## src/rtl/fifo_rd_stream.sv

```systemverilog
// Read-side drain engine: pops the FIFO, absorbs its one-cycle read latency in a
// 2-entry buffer and streams words out. Burst framing is built with FIFO_RD_STREAM_LAST_EN.
module fifo_rd_stream #(
    parameter int W_DATA    = 8,
    parameter int BURST_LEN = 4
) (
    input  logic              clk,
    input  logic              rst,
    input  logic              fifo_empty,
    output logic              fifo_pop,
    input  logic [W_DATA-1:0] fifo_data,
    output logic              m_valid,
    input  logic              m_ready,
    output logic [W_DATA-1:0] m_data,
    output logic              m_last,
    output logic [7:0]        beat_cnt
);

    if (BURST_LEN < 2 || BURST_LEN > 256) begin : g_bad_burst_len
        $error("BURST_LEN must be in 2..256");
    end

    logic [1:0]        count_q, count_d;
    logic              inflight_q, inflight_d;
    logic [W_DATA-1:0] head_q, head_d;
    logic [W_DATA-1:0] tail_q, tail_d;
    logic              xfer;
    logic [2:0]        occ;

    assign m_valid = (count_q != 2'd0);
    assign m_data  = head_q;
    assign xfer    = m_valid && m_ready;

    // Occupancy once this cycle's beat leaves and the in-flight word lands.
    assign occ      = {1'b0, count_q} + {2'b00, inflight_q} - {2'b00, xfer};
    assign fifo_pop = !rst && !fifo_empty && (occ < 3'd2);

    always_comb begin
        count_d    = count_q;
        head_d     = head_q;
        tail_d     = tail_q;
        inflight_d = fifo_pop;
        case ({inflight_q, xfer})
            2'b10: begin
                if (count_q == 2'd0) head_d = fifo_data;
                else                 tail_d = fifo_data;
                count_d = count_q + 2'd1;
            end
            2'b01: begin
                head_d  = tail_q;
                count_d = count_q - 2'd1;
            end
            2'b11: begin
                if (count_q == 2'd1) begin
                    head_d = fifo_data;
                end else begin
                    head_d = tail_q;
                    tail_d = fifo_data;
                end
            end
            default: ;
        endcase
    end

    always_ff @(posedge clk or posedge rst) begin
        if (rst) begin
            count_q    <= 2'd0;
            inflight_q <= 1'b0;
            head_q     <= '0;
            tail_q     <= '0;
        end else begin
            count_q    <= count_d;
            inflight_q <= inflight_d;
            head_q     <= head_d;
            tail_q     <= tail_d;
        end
    end

`ifdef FIFO_RD_STREAM_LAST_EN
    typedef enum logic {S_IDLE, S_ACTIVE} state_t;

    localparam logic [7:0] LAST_BEAT = 8'(BURST_LEN - 1);

    state_t     state_q, state_d;
    logic [7:0] beat_q, beat_d;

    always_ff @(posedge clk or posedge rst) begin
        if (rst) begin
            state_q <= S_IDLE;
            beat_q  <= 8'd0;
        end else begin
            state_q <= state_d;
            beat_q  <= beat_d;
        end
    end

    // An empty FIFO holds the burst open; only transferred beats advance it.
    always_comb begin
        state_d = state_q;
        beat_d  = beat_q;
        if (xfer) begin
            if (beat_q == LAST_BEAT) begin
                state_d = S_IDLE;
                beat_d  = 8'd0;
            end else if (state_q == S_IDLE) begin
                state_d = S_ACTIVE;
                beat_d  = 8'd1;
            end else begin
                beat_d  = beat_q + 8'd1;
            end
        end
    end

    always_comb begin
        m_last   = m_valid && (beat_q == LAST_BEAT);
        beat_cnt = beat_q;
    end
`else
    assign m_last   = 1'b0;
    assign beat_cnt = 8'd0;
`endif

endmodule

```

## config.mk

```make
export PLATFORM = asap7
export DESIGN_NAME = fifo_rd_stream
export DESIGN_NICKNAME = d
export VERILOG_FILES = /design/src/rtl/fifo_rd_stream.sv
export SDC_FILE = /design/constraint.sdc
export NUM_CORES = 1
export LEC_CHECK = 0
export BUFFER_PORTS_ARGS = -buffer_cell BUFx2_ASAP7_75t_R
export CORE_UTILIZATION = 34
export CORNER = BC
export CTS_CLUSTER_SIZE = 10
export DETAILED_ROUTE_END_ITERATION = 10
export GPL_TIMING_DRIVEN = 0
export HOLD_SLACK_MARGIN = 3.0
export PLACE_DENSITY = 0.63
export SLEW_MARGIN = 20
export SYNTH_ARGS = -nofsm -noshare
export SYNTH_HDL_FRONTEND = slang
export SYNTH_SLANG_ARGS = --single-unit
```

## constraint.sdc

```tcl
# times in ps, capacitances in fF
create_clock -name clk -period 263 [get_ports clk]
set_input_delay 13.15 -clock clk [delete_from_list [all_inputs] [get_ports clk]]
set_output_delay 13.15 -clock clk [all_outputs]
set_load 3 [all_outputs]
```

Yosys cells after proc, flatten, opt, wreduce, memory -nomap -nowiden

Index checks and enable logic that the tools add are counted.

Flip-flop bits (word level): 19
Input bits: 12
Output and inout port bits: 19
Logic and storage cells: 35

Add/sub/neg operators: 4
Magnitude comparators: 1
Equal/unequal tests: 7
Mux-type cells: 7
Reduce and logical (&&, ||, !) cells: 12

Operators by type and width:

| cell                  | count |
|---|---|
| $mux W8               | 4 |
| $pmux W8 S3           | 1 |
| $pmux W8 S2           | 1 |
| $ne A2 B2 Y1 const B  | 3 |
| $reduce_bool A2 Y1    | 3 |
| $eq A2 B1 Y1 const B  | 2 |
| $eq A2 B2 Y1 const B  | 2 |
| $pmux W2 S2           | 1 |
| $add A2 B1 Y3         | 1 |
| $logic_and A1 B1 Y1   | 3 |
| $lt A3 B2 Y1 const B  | 1 |
| $reduce_and A3 Y1     | 1 |
| $reduce_bool A3 Y1    | 1 |
| $sub A3 B1 Y3         | 1 |
| $add A2 B1 Y2 const B | 1 |
| $logic_not A1 Y1      | 2 |
| $logic_not A2 Y1      | 1 |
| $reduce_and A2 Y1     | 1 |
| $sub A2 B1 Y2 const B | 1 |

Depth between registers and ports, before layout

Gate-level depths: netlist of run 1.

Depth after elaboration: 5
Depth in mapped cells: 6
Gate-level depth less buffers: 4

Worst setup path after synthesis of run 1

OpenSTA, ideal clock, no wires.

Kind: register -> register
Start point: register count_q[0]
End point: register tail_q[0]
Library setup time: 14.6 ps
Arrival: 155.1 ps
Data required time: 248.4 ps
Setup slack: 93.3 ps
Cell stages (with the launch flop): 7
Path buffers: 2
Period minus slack after synthesis: 169.7 ps
Path through: DFFASRHQNx1 > OR2x6 > AO21x1 > BUFx6f > BUFx12f > NAND2x1 > OA21x2

Word-level cells in the longest chain between the ends: 5
Elaborated cells on any way between the ends: 11
Those cells by class: 5 x eq/ne; 1 x mux; 5 x reduce/logical

RTL lines:

| element                                                             | RTL line | source |
|---|---|---|
| start: declaration                                                  | 23       | `logic [1:0] count_q, count_d;` |
| start signal: assignment                                            | 72       | `count_q <= count_d;` |
| $reduce_bool A2 Y1                                                  | 30       | `assign m_valid = (count_q != 2'd0);` |
| $logic_and A1 B1 Y1                                                 | 32       | `assign xfer = m_valid && m_ready;` |
| $eq A2 B2 Y1                                                        | 43       | `case ({inflight_q, xfer})` |
| $ne A2 B2 Y1 (no source line) or $reduce_bool A2 Y1 (tied branches) | n/a      |  |
| $reduce_and A3 Y1 (no source line)                                  | n/a      |  |
| end signal: assignment                                              | 75       | `tail_q <= tail_d;` |
| end: declaration                                                    | 26       | `logic [W_DATA-1:0] tail_q, tail_d;` |

Several ways; a longest one is shown, not always the timed one.
A chain may end at the register's enable or synchronous reset.

Worst setup path after layout of run 1

Start point: register count_q[0]
End point: output fifo_pop

Word-level cells in the longest chain between the ends: 5
Elaborated cells on any way between the ends: 6
Those cells by class: 2 x add/sub; 1 x order compare; 3 x reduce/logical

RTL lines:

| element                                                               | RTL line | source |
|---|---|---|
| parallel branches: the longest is 2 deep, another holds $add A2 B1 Y3 | n/a      |  |
| $sub A3 B1 Y3 *                                                       | 35       | `assign occ = {1'b0, count_q} + {2'b00, inflight_q} - {2'b00, xfer};` |
| $lt A3 B2 Y1 *                                                        | 36       | `assign fifo_pop = !rst && !fifo_empty && (occ < 3'd2);` |
| $logic_and A1 B1 Y1 *                                                 | 36       |  |
| end: declaration                                                      | 10       | `output logic fifo_pop,` |

Mark *: on every way between the ends.

==> results of run 1 <==
==> cells in the final DEF (no fill, tap or decap) <==
cell type	Yosys	layout
OR2x6	1	1
BUFx2	11	58
AO21x1	2	2
OR3x1	2	2
BUFx12f	1	1
OAI22x1	8	8
OR2x2	1	1
OA21x2	9	9
AO32x1	8	8
OAI21x1	1	1
INVx1	11	11
XNOR2x2	1	1
NAND2x1	10	10
NAND2x2	2	2
AOI21x1	8	8
AOI22x1	1	1
TIEHIx1	1	19
BUFx6f	3	3
TIELOx1	1	9
BUFx3	1	1
DFFASRHQNx1	19	19
AND2x2	1	1
==> routing by layer <==
| metal | routed length, microns | track usage, % | vias up | part of all wire, % |
|---|---|---|---|---|
| M1 | - | - | 461 | - |
| M2 | 115 | 10.8 | 647 | 36 |
| M3 | 152 | 10.3 | 76 | 48 |
| M4 | 25 | 1.61 | 22 | 7.9 |
| M5 | 23 | 3.09 | 0 | 7.3 |
| M6 | 0 | 0 | 0 | 0 |
| M7 | 0 | 0 | - | 0 |
==> what timing repair did <==
item,CTS,global route
hold buffers,20,2
endpoints found under the hold margin,17,2
setup buffers,0,0
==> flip-flops by register name, summed over array words and instances (netlist names) <==
name and cells:
inflight_q 1, count_q 2, tail_q 8, m_data 8
==> worst paths after layout <==
path                               from         end  slack (ps)
max reg2reg                  count_q[0]   tail_q[0]          80
min                        fifo_data[6]   tail_q[6]           4
max in group asynchronous           rst   tail_q[1]         238
max                          count_q[0]    fifo_pop          58
min in group asynchronous           rst  count_q[1]           5
min reg2reg                   m_data[1]   m_data[1]          39
==> synth_stat cells (all sizes together) <==
cell type,number
DFFASRHQN,19
NAND2,12
AOI21,8
XNOR2,1
AO32,8
OR3,2
AOI22,1
OAI22,8
OR2,2
OAI21,1
OA21,9
TIEHI,1
AO21,2
BUF,16
AND2,1
TIELO,1
INV,11
==> final cells by class <==
class                           count  area (sq um)  area share (%)
Multi-Input combinational cell     55          6.24            28.9
Tie cell                           28          1.22            5.68
Inverter                           11         0.481            2.23
Tap cell                           48          1.40            6.49
Clock buffer                        4         0.292            1.35
Timing Repair Buffer               43          3.13            14.5
Buffer                             16          1.59            7.37
Sequential cell                    19          7.20            33.4
==> cells by family (layout without fill, tap and decap cells) <==
| group | after synthesis | in the layout |
|---|---|---|
| buf+inv | 27 | 74 |
| xor+xnor | 1 | 1 |
| compound gates | 37 | 37 |
| other cells | 2 | 28 |
| simple gates | 17 | 17 |
| flops | 19 | 19 |
==> power by group <==
group	internal [mW]	switching [mW]
Clock	0.0204	0.0339
Combinational	0.0921	0.0931
Sequential	0.161	0.0330
Total	0.274	0.160
==> critical path, stage by stage, from the launching register on <==
cell         delay [ps]
DFFASRHQNx1          63
OR2x6                26
AOI22x1               9
OR3x1                22
BUFx2                13
INVx1                 7
BUFx2                17
==> qor.yml, run 1 <==
period_needed_ps: 205
cp.arrival_ps: 192
dpl_cell_area_sq_um: 19.7
synth_comb_area_leader: "compound AO/OA/AOI/OAI gates"
yosys.area_share.simple_pct: 10.8
drc: 0
postLayoutCoreUtil_pct: 49.7
root_buffer: "BUFx2"
dpl_worst_slack_ps: 85.3
holdCritPathClass: "in2reg"
numClockSinks: 19
fill_cells: 243
grt_pass1_wl_microns: 516
io_buffers: 21
start_kind: "register"
viasPerCell: 5.38
clk_pin_slew_ps: 24
fin_setup_tns_ps: 0
fin_area_sq_um: 21.6
required_ps: 250
synthXorXnorAreaFrac_pct: 1.03
final_cells: 224
fin_nets: 189
totalPowerFinal_uw: 434
numCtsBuffers: 3
ys_seq_area_share_pct: 46.2
ios: 31
drt_iter0_markers: 20
die_w_microns: 8.77
clock.fmax_mhz: 4870
outcome: "completed"
placedCellCount: 198
finClkSkew_ps: 2.21
max_slew_margin_pct: 62.8
dp_hpwl_microns: 224
synth_area_leader_cell: "DFFASRHQNx1"
power_leakage_nw: 10.3
htreeDepth: 1
grt_overflow: 0
num_vias: 1206
hold_ws_ps: 4.17
avgSynthCellArea_sq_um: 0.151
num_antenna_cells: 0
cts_resized: 0
worstMarginPinSlew_ps: 119
area_growth_pct: 38.2
grt_max_degree: 20
synth.top_cells.by_area: "DFFASRHQNx1, OAI22x1, AO32x1"
min_delay_path_depth: 3
yosysWarningCount: 1
finalSetupViolCount: 0
critPathMaxFanout: 5
avgRoutedWirePerCell_microns: 1.42
hold_viol: 0
powerDensity_nw_per_um2: 20100
num_rows: 24
core_area_sq_um: 43.4
tritoncts: "done"
first_pass_iters: 2
routed_wirelength_microns: 317
max_cap_violations: 0
period_share_pct: 78.1
synth_top_area_share_pct: 46.2
die_y_microns: 8.77
clock_latency_ps: 33
grt_pass1_vias: 1193
critPathKind: "reg2out"
ys_ff_latch: 19
worst_slack_ps: 57.6
ant_nets: 0
start_util_pct: 36.0
vdd_drop_max_mv: 2.80
synth-compound-area-share_pct: 28.1
slew_viol_final: 0
track_usage_pct: 5.27
cts_buffer_depth: 2
netlist_area_sq_um: 15.6
layout-drive-gt1-share_pct: 44.3
cp-end-kind: "output pin"
syn-instance-count: 103
rsz0062_at_grt: "false"
routabilityCongestion: 0.517
die_area_sq_um: 77.0
synth_cell_types: 22
worstRegToRegCells: 6
synthAdderAreaFrac_pct: 0
No activity file was read; power rests on OpenSTA's default activity.
==> run 2: changes to the inputs <==
- ABC_AREA: unset -> 1
- PLACE_DENSITY: 0.63 -> 0.62
- clock period: 263 -> 194 ps (I/O delays scaled with it)
==> run 2 against run 1 <==
- clock power increased by 92%
- first-iteration DRC count fell by 65%
- via count is 3.4% higher
- flip-flop and latch count is the same
- non-clock buffer count down 1
- sequential power increased by 45%
- worst setup slack got worse by 47 ps
- final cell count grew 16%
- power rose by 120%
- combinational power grew to 3.1 times the previous value
- critical path depth up 1
==> qor.yml, run 2 <==
outcome: "completed"
p_int_uw: 550  # +100%
cp-end-kind: "output pin"
num_vias: 1247  # +3.4%
viasPerCell: 4.81  # -11%
dpl_cell_area_sq_um: 21.8  # +11%
start_kind: "register"
ys_ff_latch: 19  # unchanged
wl_m3_microns: 167  # +9.9%
worstReg2RegStart: "count_q[1]"
core_area_sq_um: 50.0  # +15%
clock.fmax_mhz: 5450
area_growth_pct: 36.6
postSynth.asyncResetShare_pct: 100  # unchanged
required_ps: 184  # -66 ps
slew_viol_final: 0  # unchanged
cts_buffer_depth: 2  # unchanged
syn-instance-count: 133  # +29%
grt_pass1_vias: 1298  # +8.8%
p_sw_uw: 415  # +160%
start_util_pct: 35.2  # -0.79 points
cp.arrival_ps: 174  # -18 ps
clock_latency_ps: 34  # about the same
ant_nets: 0  # unchanged
max_cap_violations: 0  # unchanged
min_delay_path_depth: 5  # +2
ys_seq_area_share_pct: 40.9  # -5.2 points
track_usage_pct: 5.12  # -0.14 points
critPathKind: "reg2out"
final_cell_mix: "BUFx2, INVx1, AOI21x1, DFFASRHQNx1, TIEHIx1"
switching_share_pct: 43.0  # +6.1 points
wl_m2_microns: 108  # -6.1%
fin_nets: 220  # +16%
mostFrequentLayoutCell: "BUFx2"
period_needed_ps: 184
numClockSinks: 19  # unchanged
hold_start: "m_ready"
finClkSkew_ps: 2.24  # +0.0325 ps
grt_max_degree: 20  # unchanged
hold_viol: 0  # unchanged
layout-drive-gt1-share_pct: 39.6  # -4.7 points
max_slew_margin_pct: 62.7  # -0.12 points
ys.flop_type: "DFFASRHQNx1"
r2r_setup_slack_ps: 17  # -63 ps
grt_overflow: 0  # unchanged
avgSynthCellArea_sq_um: 0.132  # -13%
root_buffer: "BUFx2"
die_y_microns: 9.19  # +4.8%
pwr-share-clk_pct: 10.8  # -1.7 points
die_area_sq_um: 84.5  # +9.8%
yosysWarningCount: 1  # unchanged
worstMarginPinSlew_ps: 119  # +0.370 ps
fin_area_sq_um: 24.0  # +11%
fin_setup_tns_ps: 0  # unchanged
fill_cells: 262  # +7.8%
pwr-share-comb_pct: 60.0  # +17 points
holdCritPathClass: "in2reg"
synth.top_cells.by_area: "DFFASRHQNx1, AOI21x1, OAI21x1"
power_leakage_nw: 11.4  # +11%
reg2reg_to: "m_data[7]"
vdd_drop_max_mv: 6.34  # +130%
period_share_pct: 94.6
drc: 0  # unchanged
grt_pass1_wl_microns: 558  # +8.1%
synth_cell_types: 16  # -27%
io_buffers: 21  # unchanged
powerDensity_nw_per_um2: 40100  # +99%
critPathMaxFanout: 6  # +1
num_rows: 26  # +8.3%
die_w_microns: 9.19  # +4.8%
power_frac_seq_pct: 29.2  # -16 points
rsz0062_at_grt: "false"
netlist_area_sq_um: 17.6  # +13%
worstRegToRegCells: 7  # +1
wl_m4_microns: 21  # -16%
tritoncts: "done"
min_to: "count_q[1]"
clk_pin_slew_ps: 25  # about the same
avgRoutedWirePerCell_microns: 1.24  # -12%
num_antenna_cells: 0  # unchanged
synth_top_area_share_pct: 40.9  # -5.2 points
synthMostInstantiatedCell: "INVx1"
finalSetupViolCount: 0  # unchanged
synth_area_leader_cell: "DFFASRHQNx1"
first_pass_iters: 2  # unchanged
routabilityCongestion: 0.521  # +0.73%
dp_hpwl_microns: 246  # +9.9%
htreeDepth: 1  # unchanged
routed_wirelength_microns: 322  # +1.6%
ios: 31  # unchanged
drt_iter0_markers: 7  # -65%
synth_common_cells: "INVx1, AOI21x1, DFFASRHQNx1"
numCtsBuffers: 3  # unchanged
[run 2: how the worst max path moves through the flow]
| stage | slack, ps | start | cells past startpoint | endpoint |
|---|---|---|---|---|
| detailed placement | 18 | count_q[0] | 7 | fifo_pop |
| global placement | 19 | count_q[0] | 7 | fifo_pop |
| CTS | 5 | count_q[1] | 7 | fifo_pop |
| global route | 3 | count_q[0] | 7 | fifo_pop |
| floorplan | 30 | count_q[1] | 7 | tail_q[0] |
| finish | 10 | count_q[1] | 7 | fifo_pop |
[run 2: stage by stage]
stage               setup slack [ps]  std cells  util [%]  hold WS [ps]  power (mW)
global placement                19.2        232      43.5          25.3       0.839
CTS                             4.77        259      48.0          8.32       0.972
finish                          10.5        259      48.0          7.29       0.965
global route                    2.88        259      48.0          7.69        1.00
detailed placement              17.7        232      43.5          25.4       0.847
floorplan                       30.3        159         -          10.3       0.759
[run 2: cell families after synthesis]
family,Yosys count,share of synthesized area [%]
compound gates,39,25.8
xor+xnor,3,2.73
buf+inv,44,15.0
flops,19,40.9
other cells,2,0.497
simple gates,26,15.0
[run 2: power groups by stage]
stage / Clock (mW) / Sequential (mW) / Combinational [mW]
2_1_floorplan: 0 / 0.283 / 0.476
3_3_place_gp: 0 / 0.286 / 0.553
3_5_place_dp: 0 / 0.287 / 0.560
4_1_cts: 0.106 / 0.283 / 0.583
5_1_grt: 0.110 / 0.286 / 0.607
6_report: 0.104 / 0.282 / 0.579
[run 2: layout make-up]
type | instances | area, sq um | area share, %
inverter | 30 | 1.37 | 5.70
timing repair buffer | 44 | 3.24 | 13.5
tie | 28 | 1.22 | 5.09
multi-input combinational | 68 | 7.73 | 32.1
clock buffer | 4 | 0.452 | 1.88
tap | 52 | 1.52 | 6.31
buffer | 14 | 1.31 | 5.46
sequential | 19 | 7.20 | 30.0
[run 2: per-layer routing]
layer | track usage (%) | up-vias | share of wire, %
M2 | 9.20 | 653 | 34
M3 | 11.3 | 59 | 52
M7 | 0 | - | 0
M1 | - | 512 | -
M5 | 3.18 | 2 | 7.1
M6 | 0 | 0 | 0
M4 | 1.19 | 21 | 6.5
[run 2: critical path, stage by stage, from the launching register on]
cell and delay (ps):
DFFASRHQNx1 46, BUFx6f 19, AOI21x1 15, NAND2x2 15, INVx4 7, NAND2x1 7, AOI21x1 10, BUFx2 18
[run 2: repair_timing]
item | 4_1_cts | 5_1_grt
gates resized for setup | 3 | 1
endpoints found under the setup margin | 1 | 1
pin swaps | 1 | 0
setup buffers | 2 | 0
hold buffers | 21 | 0
endpoints found under the hold margin | 22 | 0
